===== src/rtl/eca_engine_if.sv =====
// Host-side bus of the cellular automaton engine: configuration, block access,
// run control and status, bundled for the pin-mux boundary.
interface eca_engine_if #(
  parameter int ADDR_W  = 5,
  parameter int BLOCK_W = 8,
  parameter int CNT_W   = 16
);
  logic               rule_wr;
  logic [7:0]         rule_in;
  logic               wrap_mode;
  logic               wr_en;
  logic [ADDR_W-1:0]  addr;
  logic [BLOCK_W-1:0] wr_data;
  logic [BLOCK_W-1:0] rd_data;
  logic               start;
  logic [CNT_W-1:0]   step_count;
  logic               free_run;
  logic               halt;
  logic               busy;
  logic               done;
  logic [CNT_W-1:0]   gen_count;
  logic               all_zero;

  modport master (
    output rule_wr, rule_in, wrap_mode, wr_en, addr, wr_data,
           start, step_count, free_run, halt,
    input  rd_data, busy, done, gen_count, all_zero
  );

  modport slave (
    input  rule_wr, rule_in, wrap_mode, wr_en, addr, wr_data,
           start, step_count, free_run, halt,
    output rd_data, busy, done, gen_count, all_zero
  );
endinterface


===== src/rtl/eca_engine.sv =====
// Elementary cellular automaton with programmable rule, wrap/zero boundary,
// block-wise cell access and an N-step / free-running run controller.
//
// state | meaning
// IDLE  | no stepping; accepts start / free_run
// RUN   | stepping until the sampled step count is exhausted
// FREE  | stepping while free_run stays high
module eca_engine #(
  parameter int NUM_CELLS    = 240,
  parameter int BLOCK_W      = 8,
  parameter int ADDR_W       = 5,
  parameter int CNT_W        = 16,
  parameter int DEFAULT_RULE = 110,
  parameter int SEED_INDEX   = 0
) (
  input logic        clk,
  input logic        reset,
  eca_engine_if.slave bus
);

  localparam int TOTAL  = (1 << ADDR_W) * BLOCK_W;
  localparam int BASE_W = $clog2(TOTAL);
  localparam logic [NUM_CELLS-1:0] SEED = {{(NUM_CELLS-1){1'b0}}, 1'b1} << SEED_INDEX;

  typedef enum logic [1:0] {IDLE, RUN, FREE} state_t;

  state_t               state;
  logic [NUM_CELLS-1:0] cells;
  logic [NUM_CELLS-1:0] next_cells;
  logic [7:0]           rule_reg;
  logic [CNT_W-1:0]     remaining;
  logic [CNT_W-1:0]     gen_count;
  logic                 busy_r;
  logic                 done_r;
  logic [BLOCK_W-1:0]   rd_data_r;
  logic [TOTAL-1:0]     cells_pad;
  logic [TOTAL-1:0]     wr_pad;
  logic [BASE_W-1:0]    base;
  logic                 step_en;

  assign base    = BASE_W'(int'(bus.addr) * BLOCK_W);
  assign step_en = (state != IDLE) && !bus.halt && !bus.wr_en;

  // Padding to the full address space makes out-of-range bits read 0 and
  // silently drops writes that land beyond the last cell.
  always_comb begin
    cells_pad                  = '0;
    cells_pad[NUM_CELLS-1:0]   = cells;
    wr_pad                     = cells_pad;
    wr_pad[base +: BLOCK_W]    = bus.wr_data;
  end

  for (genvar i = 0; i < NUM_CELLS; i++) begin : g_cell
    logic l;
    logic r;
    if (i == NUM_CELLS-1) begin : g_left_edge
      assign l = bus.wrap_mode & cells[0];
    end else begin : g_left_mid
      assign l = cells[i+1];
    end
    if (i == 0) begin : g_right_edge
      assign r = bus.wrap_mode & cells[NUM_CELLS-1];
    end else begin : g_right_mid
      assign r = cells[i-1];
    end
    assign next_cells[i] = rule_reg[{l, cells[i], r}];
  end

  always_ff @(posedge clk) begin
    if (reset) begin
      state     <= IDLE;
      cells     <= SEED;
      rule_reg  <= 8'(DEFAULT_RULE);
      remaining <= '0;
      gen_count <= '0;
      busy_r    <= 1'b0;
      done_r    <= 1'b0;
      rd_data_r <= '0;
    end else begin
      done_r    <= 1'b0;
      rd_data_r <= cells_pad[base +: BLOCK_W];

      if (bus.rule_wr) rule_reg <= bus.rule_in;

      if (bus.wr_en) begin
        cells <= wr_pad[NUM_CELLS-1:0];
      end else if (step_en) begin
        cells     <= next_cells;
        gen_count <= gen_count + 1'b1;
      end

      case (state)
        IDLE: begin
          if (bus.start) begin
            if (bus.step_count == '0) begin
              done_r <= 1'b1;
            end else begin
              remaining <= bus.step_count;
              state     <= RUN;
              busy_r    <= 1'b1;
            end
          end else if (bus.free_run) begin
            state  <= FREE;
            busy_r <= 1'b1;
          end
        end
        RUN: begin
          if (step_en) begin
            remaining <= remaining - 1'b1;
            if (remaining == CNT_W'(1)) begin
              state  <= IDLE;
              busy_r <= 1'b0;
              done_r <= 1'b1;
            end
          end
        end
        FREE: begin
          if (!bus.free_run) begin
            state  <= IDLE;
            busy_r <= 1'b0;
          end
        end
        default: begin
          state  <= IDLE;
          busy_r <= 1'b0;
        end
      endcase
    end
  end

  assign bus.rd_data   = rd_data_r;
  assign bus.busy      = busy_r;
  assign bus.done      = done_r;
  assign bus.gen_count = gen_count;
  assign bus.all_zero  = ~|cells;

endmodule


===== src/flat_wrapper.sv =====
// flat-port wrapper written by rule: the top's interface ports become plain ports
module eca_engine_flat 
#(
  parameter int NUM_CELLS    = 240,
  parameter int BLOCK_W      = 8,
  parameter int ADDR_W       = 5,
  parameter int CNT_W        = 16,
  parameter int DEFAULT_RULE = 110,
  parameter int SEED_INDEX   = 0
)
  (clk, reset, bus_rule_wr, bus_rule_in, bus_wrap_mode, bus_wr_en, bus_addr, bus_wr_data, bus_start, bus_step_count, bus_free_run, bus_halt, bus_rd_data, bus_busy, bus_done, bus_gen_count, bus_all_zero);
  eca_engine_if #(.ADDR_W(ADDR_W), .BLOCK_W(BLOCK_W), .CNT_W(CNT_W)) bus_i ();
  input logic clk;
  input logic reset;
  input wire logic [$bits(bus_i.rule_wr)-1:0] bus_rule_wr;
  input wire logic [$bits(bus_i.rule_in)-1:0] bus_rule_in;
  input wire logic [$bits(bus_i.wrap_mode)-1:0] bus_wrap_mode;
  input wire logic [$bits(bus_i.wr_en)-1:0] bus_wr_en;
  input wire logic [$bits(bus_i.addr)-1:0] bus_addr;
  input wire logic [$bits(bus_i.wr_data)-1:0] bus_wr_data;
  input wire logic [$bits(bus_i.start)-1:0] bus_start;
  input wire logic [$bits(bus_i.step_count)-1:0] bus_step_count;
  input wire logic [$bits(bus_i.free_run)-1:0] bus_free_run;
  input wire logic [$bits(bus_i.halt)-1:0] bus_halt;
  output wire logic [$bits(bus_i.rd_data)-1:0] bus_rd_data;
  output wire logic [$bits(bus_i.busy)-1:0] bus_busy;
  output wire logic [$bits(bus_i.done)-1:0] bus_done;
  output wire logic [$bits(bus_i.gen_count)-1:0] bus_gen_count;
  output wire logic [$bits(bus_i.all_zero)-1:0] bus_all_zero;
  assign bus_i.rule_wr = bus_rule_wr;
  assign bus_i.rule_in = bus_rule_in;
  assign bus_i.wrap_mode = bus_wrap_mode;
  assign bus_i.wr_en = bus_wr_en;
  assign bus_i.addr = bus_addr;
  assign bus_i.wr_data = bus_wr_data;
  assign bus_i.start = bus_start;
  assign bus_i.step_count = bus_step_count;
  assign bus_i.free_run = bus_free_run;
  assign bus_i.halt = bus_halt;
  assign bus_rd_data = bus_i.rd_data;
  assign bus_busy = bus_i.busy;
  assign bus_done = bus_i.done;
  assign bus_gen_count = bus_i.gen_count;
  assign bus_all_zero = bus_i.all_zero;
  eca_engine #(.NUM_CELLS(NUM_CELLS), .BLOCK_W(BLOCK_W), .ADDR_W(ADDR_W), .CNT_W(CNT_W), .DEFAULT_RULE(DEFAULT_RULE), .SEED_INDEX(SEED_INDEX)) u_core (.clk(clk), .reset(reset), .bus(bus_i));
endmodule

===== config.mk =====
export PLATFORM = asap7
export DESIGN_NAME = eca_engine_flat
export DESIGN_NICKNAME = d
export VERILOG_FILES = /design/src/rtl/eca_engine_if.sv /design/src/rtl/eca_engine.sv /design/src/flat_wrapper.sv
export SDC_FILE = /design/constraint.sdc
export NUM_CORES = 1
export LEC_CHECK = 0
export BUFFER_PORTS_ARGS = -buffer_cell BUFx3_ASAP7_75t_R
export CAP_MARGIN = 30
export CELL_PAD_IN_SITES_DETAIL_PLACEMENT = 1
export CELL_PAD_IN_SITES_GLOBAL_PLACEMENT = 1
export CORE_UTILIZATION = 49
export CORNER = BC
export CTS_CLUSTER_DIAMETER = 50
export CTS_CLUSTER_SIZE = 12
export DETAILED_ROUTE_END_ITERATION = 12
export PLACE_DENSITY = 0.94
export SETUP_SLACK_MARGIN = 20.0
export SYNTH_ARGS = -nofsm -noshare
export SYNTH_HDL_FRONTEND = slang
export SYNTH_SLANG_ARGS = --single-unit
export TNS_END_PERCENT = 30

===== constraint.sdc =====
# times in ps, capacitances in fF
create_clock -name clk -period 270 [get_ports clk]
set_input_delay 67.5 -clock clk [delete_from_list [all_inputs] [get_ports clk]]
set_output_delay 67.5 -clock clk [all_outputs]
set_load 5 [all_outputs]

==> metrics.md, run 1 <==
| Metric | Value |
|---|---|
| Status | finished with violations |
| Failing checks | setup timing |
| Headroom to the max-slew limit | 56.98% |
| Register area | 85.34 um^2 |
| Clock tree root buffer cell | BUFx8 |
| GRT Util Overall | 20.44% |
| Via density | 11.14 |
| Worst hold stages | 2 |
| Worst-path clk slew | 12 ps |
| Inst Count DP | 4960 |
| RSZ-0062 raised after global routing | yes |
| Worst setup EP type | output pin |
| Mapped cell area | 512.2 um^2 |
| Leak | 0.4123 uW |
| Largest register FFs | 240 |
| Yosys cell types | 43 |
| FMAX | 2789 MHz |
| Initial Util | 49.37% |
| Top_reg_cell synth | DFFHQNx1 |
| Critical path class | flop to output pin |
| Num Clock Sinks | 292 |
| Nets@finish | 4741 |
| Reg2Reg Launch Point | u_core.rule_reg[5] |
| Final Cell Area | 539.3 um^2 |
| Worst Path Required | 203 ps |
| Share of layout cells above drive strength 1 | 45.92% |
| RR Endpoint | u_core.cells[84] |
| First-pass GRT wire length | 30.20 mm |
| Hold Buf Count CTS | 0 |
| Yosys top cell area share | 27.40% |
| Dominant cell type by area after synthesis | OA211x2 |
| Post-Syn Area per Cell | 0.1083 um^2 |
| Hold Startpoint | bus_rule_in[7] |
| Worst min-delay path endpoint | u_core.rule_reg[7] |
| Synthesis-to-layout area growth | 5.300% |
| Die area | 1179 um^2 |
| Die width | 34.33 um |
| Row cnt | 119 |
| Cell Area, Placed | 528.6 um^2 |
| Synthesized net count | 4774 |
| Setup crit start kind | flop |
| Reg2reg path depth | 6 |
| Setup ws final | -88.60 ps |
| HPWL after DPL | 13.70 mm |
| Cells after synthesis | 4729 |
| Core ar. | 1038 um^2 |
| PortBufs | 71 |
| Remaining DRCs | 0 |
| Fillers | 7217 |
| Top cells by area, synth | OA211x2 27%, DFFHQNx1 17%, NAND2x1 14%, BUFx2 8.2%, OR3x1 8.0% |
| DIE HEIGHT | 34.33 um |
| Synth warn | 1 |
| Async SR Flop Fraction | 0% |
| Top-level I/O count | 72 |
| Longest Clk Path Bufs | 3 |
| Seq cells post-synth | 292 |
| Biggest register | u_core.cells |
| Max-slew violations | 0 |
| CTS tree | built |
| Biggest regs | u_core.cells (240), u_core.bus.gen_count (16), u_core.remaining (16) |
| Worst-path maximum fanout | 2 |
| Tmin final | 358.6 ps |
| Worst Max-Slew Pin Slew | 137.7 ps |
| Final hold violation count | 0 |
| H-tree levels | 1 |
| R2R Setup Slk | 18 ps |
| Drt first pass iters | 7 |
| Layout Skew | 12.88 ps |
| Vias post-DR | 55770 |
| Routability cong. | 0.6780 |
| Area of the multi-input gates | 365.7 um^2 |
| Pwr Density | 13540 nW/um^2 |
| Crit path DAT | 291 ps |
| Initial DRC count | 2679 |
| Drt wl/cell | 4.278 um |
| Gr ovfl total | 0 |
| Final setup viols | 1 |
| Cell Count, Final, Fillers Out | 5004 |
| Max-cap violations | 0 |
| Clock latency on the worst-skew pair | 84 ps |
| Antenna cells | 0 |
| Largest net degree at the start of global routing | 68 |
| Hold Path Class | input port to flop |
| TritonCTS buffer count | 28 |
| Antenna violation net count after detailed routing | 0 |
| Routed wire length | 21.41 mm |
| Number of global-route vias before repair | 49010 |
| Seq/Total Area, Yosys | 16.62% |
| Peak supply drop | 6.603 mV |
| Period utilisation layout | 132.8% |
-- final cells by class --
type / count / share of cell area (%)
clock buffer: 39 / 1.779
clock inverter: 1 / 0.05947
inverter: 330 / 2.717
multi-input combinational: 3484 / 67.81
sequential: 292 / 15.82
tap: 298 / 1.611
timing repair buffer: 560 / 10.20
-- critical path, cell delays in order (launching register included) --
cell	delay, ps
DFFHQNx1	40
AND4x1	24
AND5x1	31
AND4x1	31
AND4x2	33
AND4x2	30
BUFx6f	15
-- worst max-delay path by stage --
stage	from	endpoint	slack (ps)
after floorplan	u_core.cells[130]	bus_all_zero	15
after global placement	u_core.cells[6]	bus_all_zero	-14
after detailed placement	u_core.cells[6]	bus_all_zero	-15
after CTS	u_core.cells[51]	bus_all_zero	-93
after global routing	u_core.cells[148]	bus_all_zero	-93
final	u_core.cells[145]	bus_all_zero	-89
-- placed cells by master, fill, tap and decap left out, types with 5 or more instances in the layout --
cell type / count
OR3x1: 471
AO221x1: 67
DFFHQNx1: 285
AO32x1: 144
AND2x2: 45
AO21x1: 94
AO22x1: 5
OA22x2: 7
OAI22x1: 9
BUFx16f: 26
AOI221x1: 18
AND3x1: 75
AO33x2: 68
OA221x2: 9
AND2x4: 6
OR5x1: 5
OR4x1: 14
BUFx2: 10
INVx2: 5
BUFx3: 460
BUFx6f: 96
OR2x2: 111
NAND2x1: 803
DFFHQNx3: 6
NOR2x1: 42
INVx3: 5
OA21x2: 76
AND5x1: 35
OAI21x1: 51
AND4x1: 50
AOI21x1: 38
INVx1: 320
AOI211x1: 12
OA211x2: 1203
-- where the power goes --
group	total (uW)	switching [uW]	leakage (uW)	internal (uW)
clock network	1750	757	0.00947	991
registers	1960	112	0.0480	1840
logic	3600	1860	0.355	1740
total	7300	2730	0.412	4570
-- cell usage after synthesis, types with 9 or more instances --
| master | n |
|---|---|
| OA211x2 | 1203 |
| NAND2x1 | 803 |
| BUFx2 | 579 |
| OR3x1 | 471 |
| INVx1 | 325 |
| DFFHQNx1 | 292 |
| AO32x1 | 144 |
| OR2x2 | 111 |
| AO21x1 | 94 |
| OA21x2 | 76 |
| AND3x1 | 75 |
| AO33x2 | 68 |
| AO221x1 | 67 |
| AND4x1 | 52 |
| OAI21x1 | 51 |
| AND2x2 | 45 |
| NOR2x1 | 42 |
| AOI21x1 | 38 |
| AND5x1 | 37 |
| BUFx3 | 24 |
| BUFx6f | 19 |
| AOI221x1 | 18 |
| OR4x1 | 14 |
| AOI211x1 | 12 |
| OA221x2 | 9 |
| OAI22x1 | 9 |
-- what timing repair did --
| action | 4_1_cts | 5_1_grt |
|---|---|---|
| pin swaps | 11 | 11 |
| resized for setup | 5 | 3 |
| gates cloned | 0 | 0 |
| setup buffers | 3 | 1 |
| setup endpoints to repair | 1 | 6 |
-- metrics by stage --
| step | util [%] | hold slack, ps | total power (uW) | TNS [ps] | worst slack [ps] |
|---|---|---|---|---|---|
| 6_report | 51.98 | 3.525 | 7304 | -88.60 | -88.60 |
| 5_1_grt | 51.98 | 3.797 | 7355 | -92.95 | -92.95 |
| 4_1_cts | 51.97 | 0.3771 | 7153 | -92.97 | -92.97 |
| 3_5_place_dp | 50.94 | 43.21 | 5418 | -217.0 | -15.16 |
| 3_3_place_gp | 50.94 | 42.04 | 5319 | -120.5 | -14.38 |
| 2_1_floorplan | - | 40.35 | 4863 | 0 | 15.04 |
-- metal layers --
layer	wire [um]	global-route usage [%]
M6	105	0.5923
M3	9956	40.63
M5	1839	10.41
M7	33	0.2676
M4	4317	8.340
M2	5155	40.40
-- cells by family after synthesis --
| family | count (synthesis) | synth area share (%) |
|---|---|---|
| AO/OA/AOI/OAI | 1808 | 42.02 |
| XOR/XNOR | 5 | 0.1623 |
| buffers and inverters | 953 | 12.05 |
| flip-flops | 292 | 16.62 |
| AND/OR/NAND/NOR | 1671 | 29.15 |
(Power assumes the default switching activity.)
==> run 2: changes to the inputs <==
Settings changed: HOLD_SLACK_MARGIN from default to 8.0, SLEW_MARGIN from default to 20, TNS_END_PERCENT 30 to 1.
==> metrics.md, run 2 (synthesis results as in run 1) <==
| Metric | Value |
|---|---|
| Drt wl/cell | 4.219 um |
| Headroom to the max-slew limit | 44.53% |
| Longest Clk Path Bufs | 3 |
| HPWL after DPL | 13.30 mm |
| Setup crit start kind | flop |
| Initial Util | 49.37% |
| Gr ovfl total | 0 |
| CTS tree | built |
| Vias post-DR | 55550 |
| Antenna cells | 0 |
| Tmin final | 353.4 ps |
| Final setup viols | 3 |
| Worst slack at placement | -7.144 ps |
| FMAX | 2830 MHz |
| RSZ-0062 raised after global routing | yes |
| Critical Path Max Stage Delay | 43 ps |
| Top-level I/O count | 72 |
| Largest register FFs | 240 |
| Antenna violation net count after detailed routing | 0 |
| WL M2 | 5.169 mm |
| Final hold violation count | 0 |
| Row cnt | 119 |
| Pwr Density | 13540 nW/um^2 |
| Drt first pass iters | 8 |
| Nets@finish | 4730 |
| Synthesis-to-layout area growth | 5.212% |
| TritonCTS buffer count | 28 |
| PortBufs | 71 |
| Crit path cell chain | AND4x1 -> AND5x1 -> AND4x1 -> AND4x1 -> AND4x2 -> BUFx6f |
| Hold Path Class | input port to flop |
| Worst Path Required | 203 ps |
| Die area | 1179 um^2 |
| WL M4 | 4.167 mm |
| Clock tree root buffer cell | BUFx8 |
| Initial DRC count | 2458 |
| Worst setup EP type | output pin |
| Critical path class | flop to output pin |
| Largest net degree at the start of global routing | 90 |
| Share of layout cells above drive strength 1 | 45.80% |
| Peak supply drop | 7.262 mV |
| Routability cong. | 0.6761 |
| Clock latency on the worst-skew pair | 83 ps |
| Worst-path maximum fanout | 2 |
| Number of global-route vias before repair | 48550 |
| GRT Util Overall | 20.02% |
| CP most frequent cell | AND4x1 |
| Hold Startpoint | bus_free_run |
| DIE HEIGHT | 34.33 um |
| Routed wire length | 21.07 mm |
| Most common cell after layout, fill and taps aside | OA211x2 |
| Worst Max-Slew Pin Slew | 177.5 ps |
| H-tree levels | 1 |
| Worst-path clk slew | 11 ps |
| Reg2Reg Launch Point | u_core.rule_reg[7] |
| Layout Skew | 12.62 ps |
| Leak | 0.4132 uW |
| Setup ws final | -83.35 ps |
| Status | finished with violations |
| Remaining DRCs | 0 |
| Crit path DAT | 286 ps |
| Worst path slowest cell | DFFHQNx1 |
| Biggest register | u_core.cells |
| Core ar. | 1038 um^2 |
| Via density | 11.12 |
| Max-slew violations | 0 |
| Crit path from | u_core.cells[189] |
| Max-cap violations | 0 |
| Failing checks | setup timing |
| WHS | 12.32 ps |
| First-pass GRT wire length | 29.73 mm |
| DR WL M3 | 9.972 mm |
| Num Clock Sinks | 292 |
| Most frequent cells in the layout | 1203 x OA211x2, 803 x NAND2x1, 471 x OR3x1 |
| Die width | 34.33 um |
| Fin util | 51.94% |
| Biggest regs | u_core.cells (240), u_core.bus.gen_count (16), u_core.remaining (16) |
| Period utilisation layout | 130.9% |
## run 2: changes by cell type in the layout (fill, tap and decap cells not counted)
cell | previous run | this run
BUFx3 | 460 | 447
BUFx2 | 10 | 22
BUFx6f | 96 | 84
BUFx24 | 1 | 5
BUFx4f | 3 | 1
AND5x1 | 35 | 36
AND5x2 | 2 | 1
BUFx10 | 0 | 1
DFFHQNx1 | 285 | 284
DFFHQNx2 | 1 | 2
## run 2: critical path: cells and delay by family (launching register included)
kind,cells,cell delay (ps)
flops,1,43
buf+inv,1,15
simple gates,5,144
## run 2: power by group
group          switching (uW)  internal [uW]
Sequential                111           1850
Clock                     752            996
Combinational            1850           1740
## run 2: cell type report
| cell class | count | area [um^2] |
|---|---|---|
| Tap cell | 298 | 8.690 |
| Multi-Input combinational cell | 3484 | 365.6 |
| Sequential cell | 292 | 85.35 |
| Fill cell | 7286 | 498.7 |
| Timing Repair Buffer | 549 | 54.66 |
| Clock inverter | 1 | 0.3208 |
| Clock buffer | 40 | 9.667 |
| Inverter | 330 | 14.65 |
## run 2: final timing paths
check	to	slack (ps)	cells past startpoint
min	u_core.state[1]	12	4
max reg2reg	u_core.cells[81]	-2	6
min reg2reg	u_core.remaining[11]	46	1
max	bus_all_zero	-83	6
## run 2: repair_timing
item | CTS | global route
hold endpoints to repair | 11 | 0
gates resized for setup | 4 | 3
hold buffers | 11 | 0
pin swaps | 15 | 48
endpoints found under the setup margin | 2 | 43
setup buffers | 5 | 6
cloned | 0 | 0
## run 2: routing by layer
layer	vias to the layer above	GRT usage [%]	part of all wire (%)
M1	17700	-	-
M2	28480	39.30	25
M3	7749	40.41	47
M4	1532	8.452	20
M5	77	9.472	7.9
M6	16	0.2442	0.34
M7	-	0.3944	0.11
## run 2: metrics by stage
step                      std cells  instance area [um^2]  power [uW]  TNS (ps)
after detailed placement       4931                 526.8        5408    -7.144
after CTS                      4988                 538.1        7142    -85.21
after global routing           4994                 538.9        7352    -85.99
after floorplan                4729                 512.6        4863         0
after global placement         4931                 526.8        5313    -3.590
final                          4994                 538.9        7298    -85.82
==> run 3: changes to the inputs <==
Settings changed: PLACE_DENSITY 0.94 to 0.91, RECOVER_POWER from default to 100.
==> metrics.md, run 3 (synthesis results as in run 1) <==
| Metric | Value |
|---|---|
| R2R Setup Slk | -17 ps |
| Antenna cells | 0 |
| Drt wl/cell | 3.994 um |
| Final hold violation count | 0 |
| Biggest register | u_core.cells |
| Num Clock Sinks | 292 |
| Hold Startpoint | bus_rule_in[7] |
| TritonCTS buffer count | 28 |
| Status | finished with violations |
| Nets@finish | 4723 |
| Worst min-delay path endpoint | u_core.rule_reg[7] |
| Worst Max-Slew Pin Slew | 339.5 ps |
| Share of layout cells above drive strength 1 | 45.64% |
| Worst path top cell family by delay | simple AND/OR/NAND/NOR gates |
| PortBufs | 71 |
| Tmin final | 357.9 ps |
| GRT M4 Usage | 7.955% |
| Top Usage Layer GRT | M2 |
| Period utilisation layout | 132.5% |
| Worst-path maximum fanout | 2 |
| Gr ovfl total | 0 |
| Max-slew violations | 34 |
| GRT Util Overall | 19.05% |
| Crit path DAT | 290 ps |
| Longest Clk Path Bufs | 3 |
| Setup TNS | -824.6 ps |
| Synthesis-to-layout area growth | 4.358% |
| CTS tree | built |
| Vias post-DR | 54120 |
| Biggest regs | u_core.cells (240), u_core.bus.gen_count (16), u_core.remaining (16) |
| Largest register FFs | 240 |
| Setup crit start kind | flop |
| Most frequent cells in the layout | 1203 x OA211x2, 803 x NAND2x1, 471 x OR3x1 |
| Worst slack at placement | -2.916 ps |
| Max-cap violations | 0 |
| Final setup viols | 80 |
| Antenna violation net count after detailed routing | 0 |
| Crit path cell chain | AND4x1 -> AND5x1 -> AND4x1 -> AND4x2 -> AND4x2 -> BUFx6f |
| Headroom to the max-slew limit | -6.090% |
| Worst-path clk slew | 15 ps |
| Top-level I/O count | 72 |
| Most common cell after layout, fill and taps aside | OA211x2 |
| WHS | 11.72 ps |
| Worst Path Required | 203 ps |
| HPWL after DPL | 13.01 mm |
| Hold Path Class | input port to flop |
| Post-CTS setup buffers | 0 |
| Reg2reg path depth | 7 |
| Initial DRC count | 2293 |
| First-pass GRT wire length | 28.47 mm |
| Number of global-route vias before repair | 47050 |
| Largest net degree at the start of global routing | 97 |
| RR Endpoint | u_core.cells[9] |
| Row cnt | 119 |
| DIE HEIGHT | 34.33 um |
| Via density | 10.85 |
| Clock latency on the worst-skew pair | 83 ps |
| Final Cell Area | 534.5 um^2 |
| Cell Area, Placed | 525.9 um^2 |
| FMAX | 2794 MHz |
| Failing checks | slew limit, setup timing |
| Die area | 1179 um^2 |
| Reg2Reg Launch Point | u_core.rule_reg[4] |
| Pwr Density | 13500 nW/um^2 |
| RSZ-0062 raised after global routing | yes |
| Peak supply drop | 7.300 mV |
| Layout Skew | 9.175 ps |
| Core ar. | 1038 um^2 |
| H-tree levels | 1 |
| Drt first pass iters | 6 |
| Critical Path Max Stage Delay | 41 ps |
| M3 Use GR | 38.11% |
| Setup ws final | -87.88 ps |
| Remaining DRCs | 0 |
| Worst hold stages | 2 |
| Leak | 0.4053 uW |
| Routability cong. | 0.6624 |
| Fin util | 51.52% |
| Clock tree root buffer cell | BUFx8 |
| Worst path slowest cell | DFFHQNx1 |
| Initial Util | 49.37% |
| Critical path class | flop to output pin |
| Routed wire length | 19.92 mm |
| Die width | 34.33 um |
| Worst setup EP type | output pin |
| WP buf/inv | 1 |
| M2 Use GR | 39.39% |
==> run 3: cell types whose count changed in the layout (fill, tap and decap cells not counted), sizes merged <==
cell,before,now
BUF,589,582
==> run 3: cell type report <==
type / count / area (um^2)
Fill cell: 7341 / 503.0
Multi-Input combinational cell: 3484 / 365.6
Sequential cell: 292 / 85.28
Timing Repair Buffer: 542 / 50.40
Inverter: 330 / 14.61
Clock buffer: 40 / 9.667
Tap cell: 298 / 8.690
Clock inverter: 1 / 0.3208
==> run 3: per-layer routing <==
layer	part of all wire, %	wire, um
M4	20	4065
M3	47	9373
M6	0.20	39
M7	0.16	32
M5	6.7	1332
M2	25	5075
==> run 3: power by group <==
group / internal, uW / total [uW] / leakage [uW] / switching (uW)
Sequential: 1840 / 1950 / 0.0479 / 107
Combinational: 1720 / 3530 / 0.348 / 1800
Clock: 995 / 1740 / 0.00951 / 743
Total: 4560 / 7220 / 0.405 / 2650
==> run 3: repair_timing <==
item | 4_1_cts | 5_1_grt
hold buffers | 10 | 0
pin swaps | 13 | 4
resized for setup | 3 | 2
endpoints found under the setup margin | 1 | 2
hold endpoints to repair | 10 | 0
==> run 3: how the worst max path moves through the flow <==
stage	slack, ps	to	from	depth (start not counted)
after CTS	-86	bus_all_zero	u_core.cells[206]	6
after global routing	-93	bus_all_zero	u_core.cells[206]	6
after detailed placement	-3	bus_all_zero	u_core.cells[215]	6
after global placement	-2	bus_all_zero	u_core.cells[206]	6
after floorplan	15	bus_all_zero	u_core.cells[130]	6
final	-88	bus_all_zero	u_core.cells[206]	6
==> run 3: stage by stage <==
stage / total power [uW] / cells
global route: 7293 / 4987
detailed placement: 5384 / 4936
floorplan: 4863 / 4729
finish: 7216 / 4987
CTS: 7095 / 4987
global placement: 5309 / 4936
==> run 3: worst reg2reg max path: cells and delay by family (launching register included) <==
kind / cells / stage delay, ps
flip-flops: 1 / 58
buffers and inverters: 2 / 103
AO/OA/AOI/OAI: 3 / 79
AND/OR/NAND/NOR: 2 / 40
